===== config.mk =====
export PLATFORM = ihp-sg13g2
export DESIGN_NAME = skid_buffer
export DESIGN_NICKNAME = d
export VERILOG_FILES = /design/src/rtl/pipe_pkg.sv /design/src/rtl/skid_buffer.sv
export SDC_FILE = /design/constraint.sdc
export NUM_CORES = 1
export LEC_CHECK = 0
export BUFFER_PORTS_ARGS = -buffer_cell sg13g2_buf_2
export CORE_MARGIN = 25
export CORE_UTILIZATION = 54
export CTS_CLUSTER_DIAMETER = 150
export DETAILED_ROUTE_END_ITERATION = 8
export GPL_TIMING_DRIVEN = 0
export PLACE_DENSITY_LB_ADDON = 0.12
export SYNTH_ARGS = -nofsm -noshare
export SYNTH_HDL_FRONTEND = slang
export SYNTH_SLANG_ARGS = --single-unit

===== constraint.sdc =====
create_clock -name clk_i -period 2.3 [get_ports clk_i]
set_clock_uncertainty 0.2 [all_clocks]
set_input_delay 0.46 -clock clk_i [delete_from_list [all_inputs] [get_ports clk_i]]
set_output_delay 0.46 -clock clk_i [all_outputs]
set_load 0.05 [all_outputs]

===== src/rtl/pipe_pkg.sv =====
// Shared streaming-pipeline types: skid buffer state encoding and occupancy helper.
package pipe_pkg;

  typedef enum logic [1:0] {
    EMPTY = 2'd0,
    BUSY  = 2'd1,
    FULL  = 2'd2
  } skid_state_e;

  function automatic logic [1:0] state_count(input skid_state_e s);
    logic [1:0] v_count;
    case (s)
      BUSY:    v_count = 2'd1;
      FULL:    v_count = 2'd2;
      default: v_count = 2'd0;
    endcase
    return v_count;
  endfunction

endpackage


===== src/rtl/skid_buffer.sv =====
// Two-entry ready/valid register slice: main register drives the output and the skid
// register absorbs the one word in flight when downstream stalls. All outputs are registered.
module skid_buffer
  import pipe_pkg::*;
#(
  parameter int DATA_WIDTH = 32
) (
  input  logic                  clk_i,
  input  logic                  rst_i,
  input  logic                  s_valid_i,
  output logic                  s_ready_o,
  input  logic [DATA_WIDTH-1:0] s_data_i,
  output logic                  m_valid_o,
  input  logic                  m_ready_i,
  output logic [DATA_WIDTH-1:0] m_data_o,
  output logic [1:0]            count_o
);

  skid_state_e           r_state;
  skid_state_e           w_state_next;
  logic                  r_s_ready;
  logic [DATA_WIDTH-1:0] r_main;
  logic [DATA_WIDTH-1:0] r_skid;
  logic                  w_m_valid;
  logic [1:0]            w_count;
  logic                  w_in;
  logic                  w_out;

  assign w_in  = s_valid_i & r_s_ready;
  assign w_out = w_m_valid & m_ready_i;

  // NOTE: sequential state uses non-blocking (<=) so every register samples pre-edge values.
  always_ff @(posedge clk_i or posedge rst_i) begin
    if (rst_i) begin
      r_state   <= EMPTY;
      r_s_ready <= 1'b0;
    end else begin
      r_state   <= w_state_next;
      // Ready is registered from the next state, so it never depends combinationally on m_ready_i.
      r_s_ready <= (w_state_next != FULL);
    end
  end

  // NOTE: default assignment first so no path through the case can infer a latch.
  always_comb begin
    w_state_next = r_state;
    case (r_state)
      EMPTY: if (w_in) w_state_next = BUSY;
      BUSY: begin
        if (w_in && !w_out)      w_state_next = FULL;
        else if (w_out && !w_in) w_state_next = EMPTY;
      end
      FULL:    if (w_out) w_state_next = BUSY;
      default: w_state_next = EMPTY;
    endcase
  end

  always_comb begin
    w_m_valid = (r_state != EMPTY);
    w_count   = state_count(r_state);
  end

  // NOTE: both data registers are reset; only r_main is visible, but clearing r_skid keeps state deterministic.
  always_ff @(posedge clk_i or posedge rst_i) begin
    if (rst_i) begin
      r_main <= '0;
      r_skid <= '0;
    end else begin
      case (r_state)
        EMPTY: if (w_in) r_main <= s_data_i;
        BUSY: begin
          if (w_in && w_out) r_main <= s_data_i;
          else if (w_in)     r_skid <= s_data_i;
        end
        FULL:    if (w_out) r_main <= r_skid;
        default: ;
      endcase
    end
  end

  assign s_ready_o = r_s_ready;
  assign m_valid_o = w_m_valid;
  assign m_data_o  = r_main;
  assign count_o   = w_count;

endmodule


==> results of run 1 <==
==> routing by layer <==
layer,GRT usage,up-vias,wire (µm)
Metal4,0.0004130,0,67
Metal1,-,977,-
Metal5,0,-,0
Metal3,0.09223,9,4096
Metal2,0.1573,811,5329
==> kinds of logic after synthesis <==
logic type / after synthesis / share of synthesized area
compound gates: 2 / 0.003643
buf+inv: 16 / 0.05607
flops: 67 / 0.6002
simple gates: 12 / 0.02157
mux: 96 / 0.3185
==> Yosys cell counts (all sizes together) <==
cell | instances | area [µm²]
nor2 | 2 | 14.52
mux2 | 96 | 1742
inv | 4 | 21.77
and3 | 1 | 12.70
nand2b | 2 | 18.14
a22oi | 1 | 10.85
nor2b | 3 | 34.47
dfrbpq | 67 | 3282
nand3 | 1 | 9.072
and2 | 1 | 9.072
buf | 12 | 284.9
nand2 | 1 | 7.258
nand3b | 1 | 12.70
a21oi | 1 | 9.072
==> cell type report <==
| class | instances | area [µm²] |
|---|---|---|
| plain buffers | 12 | 284.9 |
| clock buffers | 17 | 391.9 |
| clock inverters | 13 | 70.76 |
| fillers | 426 | 3084 |
| inverters | 4 | 21.77 |
| multi-input cells | 110 | 1880 |
| flip-flops and latches | 67 | 3282 |
| repair buffers | 92 | 796.5 |
==> critical path: cells and delay by family, from the launching register on <==
family / cells / cell delay (ps)
buffers and inverters: 4 / 640
flip-flops: 1 / 220
AND/OR/NAND/NOR: 1 / 140
==> through the flow <==
stage / setup TNS [ps] / total power, mW / cell area, µm²
final: 0 / 5.071 / 6728
after global routing: 0 / 5.305 / 6728
after CTS: 0 / 5.124 / 6728
after detailed placement: 0 / 4.246 / 6265
after global placement: -13540 / 4.201 / 6113
after floorplan: 0 / 3.796 / 5469
==> sequential cells by signal, summed over array words and instances, names as in the netlist <==
name,count
m_data_o,32
r_skid,32
s_ready_o,1
r_state,2
==> where the power goes <==
group | internal [mW] | switching, mW | total (mW)
logic | 0.787 | 0.868 | 1.66
clock network | 0.540 | 0.331 | 0.871
registers | 2.36 | 0.181 | 2.54
==> final timing paths <==
kind	from	slack (ps)	endpoint	cells after the start
max	r_state[1]	320	count_o[1]	5
min	m_data_o[29]	120	m_data_o[29]	1
max reg2reg	r_state[1]	700	m_data_o[28]	8
min reg2reg	m_data_o[29]	120	m_data_o[29]	1
max in group asynchronous	rst_i	1080	r_skid[7]	6
min in group asynchronous	rst_i	390	r_skid[31]	4
==> run metrics, run 1 <==
share of cells above drive strength 1 0.3143; cell row count 26; die area between 0.02 and 0.025 mm²; Unique masters post-synth 18; CTS Buffer Depth 2; final-stage net count between 300 and 400; total global routing overflow 0; CTS Buf Count 17; cell count after synthesis 193; clk sinks 67; initial antenna violation count 0; Vias per Instance between 5 and 6; failing checks fanout limit; dpl cells 285; htree depth 4; CTS tree built; HPWL Detailed 7.425 mm; clock root cell buf_4; Hold Buf Count CTS 0; pin count of the biggest net entering global routing 17; syn avg cell area 28.33 µm²; CP max stage delay roughly 230 ps; DRT Pass-1 Iters 5; Well Taps 0; number of diodes 0; Worst Max-Slew Pin Slew 259.8 ps; die width about 150 µm; maximum fanout along the worst path 8; Max Slew Vio Count 0; synth warn 1; Seq cells post-synth 67; I/O Buffers 71; Clock transition at path regs 30 ps; syn_nets 229; I/O pin total 72; Critical Path AT 1320 ps; period utilization 0.8617; final hold vios 0; Max-cap violations 0; Critical Path RT 1640 ps; PwrDens 753.8 mW/mm²; initial DRC count 60; All-Layer GR Usage 0.06056; DP Worst Slack 474.4 ps; commonest non-fill, non-tap cell in the layout mux2_1; CP max stage cell buf_1; placer congestion estimate approximately 0.5; max-fanout violation count 1; Peak VDD IR 6.404 mV; DRC viols 0; Synth Cell Area 0.005469 mm²; Worst setup EP type output pin; ANT nets after route 0; post_cts resized 0; most frequent cells in the layout mux2_1, buf_2, dfrbpq_1; slew margin rel. 0.8964; status complete, but fails checks; drt total wl 9.493 mm; critical path class register to output pin; Cell Count, Final, Fillers Out 315; Final Critical Period 1982 ps; final worst setup slack between 300 and 400 ps; Fmax a little over 500 MHz; crit-path most repeated cell buf_1; register area share after synthesis 0.6002; core box area 0.009812 mm²; final setup fails 0; Layout area overhead 23.03%; Die H 150.6 µm; critical path launch point type register; vias in the first global route between 1,500 and 2,000; RSZ-0062 raised after global routing false; DR WL/cell 30.14 µm; worst hold path class register to register; P_leak ~250 nW; final hold slack 115.5 ps; Cell Chain, Critical Path nor2b_2 > buf_8 > buf_1 > buf_1 > buf_2; starting density of the core 0.5573; final core utilization 0.6857; postcts setup bufs 0; first-pass GRT wire length approximately 14 mm; total number of vias 1,797; Clock Latency Late Sink 330 ps
Note: power is estimated with default switching activity, not from simulation.
==> inputs of run 2 (changes only) <==
--- a/config.mk
+++ b/config.mk
@@ -5,10 +5,12 @@
 export SDC_FILE = /design/constraint.sdc
 export NUM_CORES = 1
 export LEC_CHECK = 0
+export ABC_AREA = 1
 export BUFFER_PORTS_ARGS = -buffer_cell sg13g2_buf_2
 export CORE_MARGIN = 25
-export CORE_UTILIZATION = 54
+export CORE_UTILIZATION = 55
 export CTS_CLUSTER_DIAMETER = 150
+export CTS_CLUSTER_SIZE = 5
 export DETAILED_ROUTE_END_ITERATION = 8
 export GPL_TIMING_DRIVEN = 0
 export PLACE_DENSITY_LB_ADDON = 0.12
==> run 2 against run 1 <==
- wire length increased by 31%
- fmax increased by 20%
- cell count increased by 59%
- power decreased by 6.3%
- the run still ends with fanout limit unresolved
==> run metrics, run 2 <==
starting density of the core 0.5767 (+0.01942); count leader, synth nand2_1; die area 0.02323 mm² (+2.4%); Worst setup EP type register; clk sinks 67 (unchanged); slew margin rel. 0.8887 (-0.007665); Hold Buf Count CTS 0 (unchanged); final hold vios 0 (unchanged); Synth area leaders dfrbpq_1, nand2_1, o21ai_1, nand3_1, buf_8; pin count of the biggest net entering global routing 17 (unchanged); post_cts resized 0 (unchanged); critical path class primary input to register; syn_nets 403 (+76%); post-synth top area share 0.5690 (-0.03116); CTS tree built; P_leak 227.6 nW (-8.8%); DRC viols 0 (unchanged); Peak VDD IR 4.537 mV (-29%); total number of vias 2,754 (+53%); period utilization 0.7163 (-0.1454); worst hold path class primary input to register; initial antenna violation count 0 (unchanged); I/O pin total 72 (unchanged); critical path launch point type primary input; Seq cells post-synth 67 (unchanged); commonest non-fill, non-tap cell in the layout nand2_1; reg2reg start r_state[0]; Well Taps 0 (unchanged); largest area contributor in the netlist dfrbpq_1; postcts setup bufs 0 (unchanged); maximum fanout along the worst path 8 (unchanged); HPWL Detailed 9.767 mm (+32%); ys flop type dfrbpq_1; Clock transition at path regs 30 ps (about the same); number of diodes 0 (unchanged); cell count after synthesis 367 (+90%); flop-to-flop setup slack 690 ps (about the same); Unique masters post-synth 14 (-4); synth warn 1 (unchanged); Fmax 607.0 MHz (+20%); Die H 152.4 µm (+1.2%); Fin Setup TNS 0 ps (unchanged); WL Metal3 5.390 mm (+32%); first-pass GRT wire length 19.83 mm (+39%); Max Slew Vio Count 0 (unchanged); Final Critical Period 1647 ps (-334.5 ps); Worst R2R Path Depth 8 (unchanged); max-fanout violation count 1 (unchanged); Synth Cell Area 0.005768 mm² (+5.5%); CTS Buf Count 17 (unchanged); most frequent cells in the layout nand2_1, buf_2, dfrbpq_1; Metal2 WL 6.601 mm (+24%); Worst Max-Slew Pin Slew 279.1 ps (+19.22 ps); final setup fails 0 (unchanged); final core utilization 0.7114 (+0.02571); vias in the first global route 2,957 (+49%); Critical Path AT 1640 ps (+320 ps); htree depth 4 (unchanged); core box area 0.01000 mm² (+1.9%); Clock Latency Late Sink 340 ps (about the same); failing checks fanout limit; PwrDens 668.3 mW/mm² (-11%); clock root cell buf_4; status complete, but fails checks; All-Layer GR Usage 0.07674 (+0.01618); initial DRC count 215 (+260%); RSZ-0062 raised after global routing false; die width 152.4 µm (+1.2%); share of cells above drive strength 1 0.2295 (-0.08474); CTS Buffer Depth 2 (unchanged); ANT nets after route 0 (unchanged); total global routing overflow 0 (unchanged); I/O Buffers 71 (unchanged); Worst Setup EP r_skid[14]; drt total wl 12.47 mm (+31%); routed wl Metal4 481 µm (+620%); RR Endpoint r_skid[14]; placer congestion estimate 0.4876 (-1.9%); Critical Path RT 2290 ps (+650 ps); Max-cap violations 0 (unchanged); Vias per Instance 5.497 (-3.6%); syn avg cell area 15.72 µm² (-45%); DR WL/cell 24.90 µm (-17%); register area share after synthesis 0.5690 (-0.03116); Layout area overhead 23.34%; cell row count 26 (unchanged); final-stage net count 526 (+55%); DRT Pass-1 Iters 4 (-1); commonest cells in the netlist nand2_1, dfrbpq_1, o21ai_1; crit path launch m_ready_i
## run 2: power by group
group / switching [mW] / total [mW] / internal [mW]
registers: 0.131 / 2.45 / 2.32
clock network: 0.336 / 0.877 / 0.541
logic: 0.981 / 1.43 / 0.449
total: 1.45 / 4.75 / 3.31
## run 2: critical path: stages
cell	delay (ps)
buf_2	70
inv_1	50
nand2_2	90
nor3_2	130
buf_8	110
buf_1	240
buf_8	150
buf_1	190
nand2_1	90
o21ai_1	60
## run 2: metrics by stage
step / worst slack [ps] / hold WS (ps) / std cells / area [µm²] / total power [mW]
3_5_place_dp: 310.4 / 87.30 / 471 / 6652 / 3.905
4_1_cts: 651.3 / 86.86 / 501 / 7114 / 4.788
5_1_grt: 531.0 / 76.67 / 501 / 7114 / 4.991
3_3_place_gp: -236.4 / 85.18 / 438 / 6412 / 3.834
6_report: 652.6 / 94.47 / 501 / 7114 / 4.754
2_1_floorplan: 261.2 / 81.38 / 367 / 5768 / 3.436
## run 2: final cells by class
cell class | count | area (µm²)
clock inverter | 13 | 70.76
fill | 491 | 2887
inverter | 38 | 212.3
clock buffer | 17 | 391.9
timing repair buffer | 104 | 883.6
multi-input combinational | 239 | 1945
sequential | 67 | 3282
buffer | 23 | 328.4
## run 2: cells by family after synthesis
kind of cell | share of synthesized area
simple gates | 0.2334
buf+inv | 0.09374
compound gates | 0.1038
flops | 0.5690
## run 2: worst min path at each step
stage                      start          end  slack, ps  depth (start not counted)
finish              s_data_i[28]   r_skid[28]         90                          3
global route        s_data_i[31]   r_skid[31]         80                          3
detailed placement   m_data_o[7]  m_data_o[7]         90                          2
global placement     m_data_o[9]  m_data_o[9]         90                          2
CTS                 s_data_i[28]   r_skid[28]         90                          3
floorplan              r_skid[0]    r_skid[0]         80                          2
## run 2: metal layers
layer / vias to the layer above / part of all wire / track usage
Metal5: - / 0 / 0
Metal4: 0 / 0.039 / 0.004229
Metal3: 65 / 0.43 / 0.1148
Metal2: 1210 / 0.53 / 0.1978
Metal1: 1479 / - / -
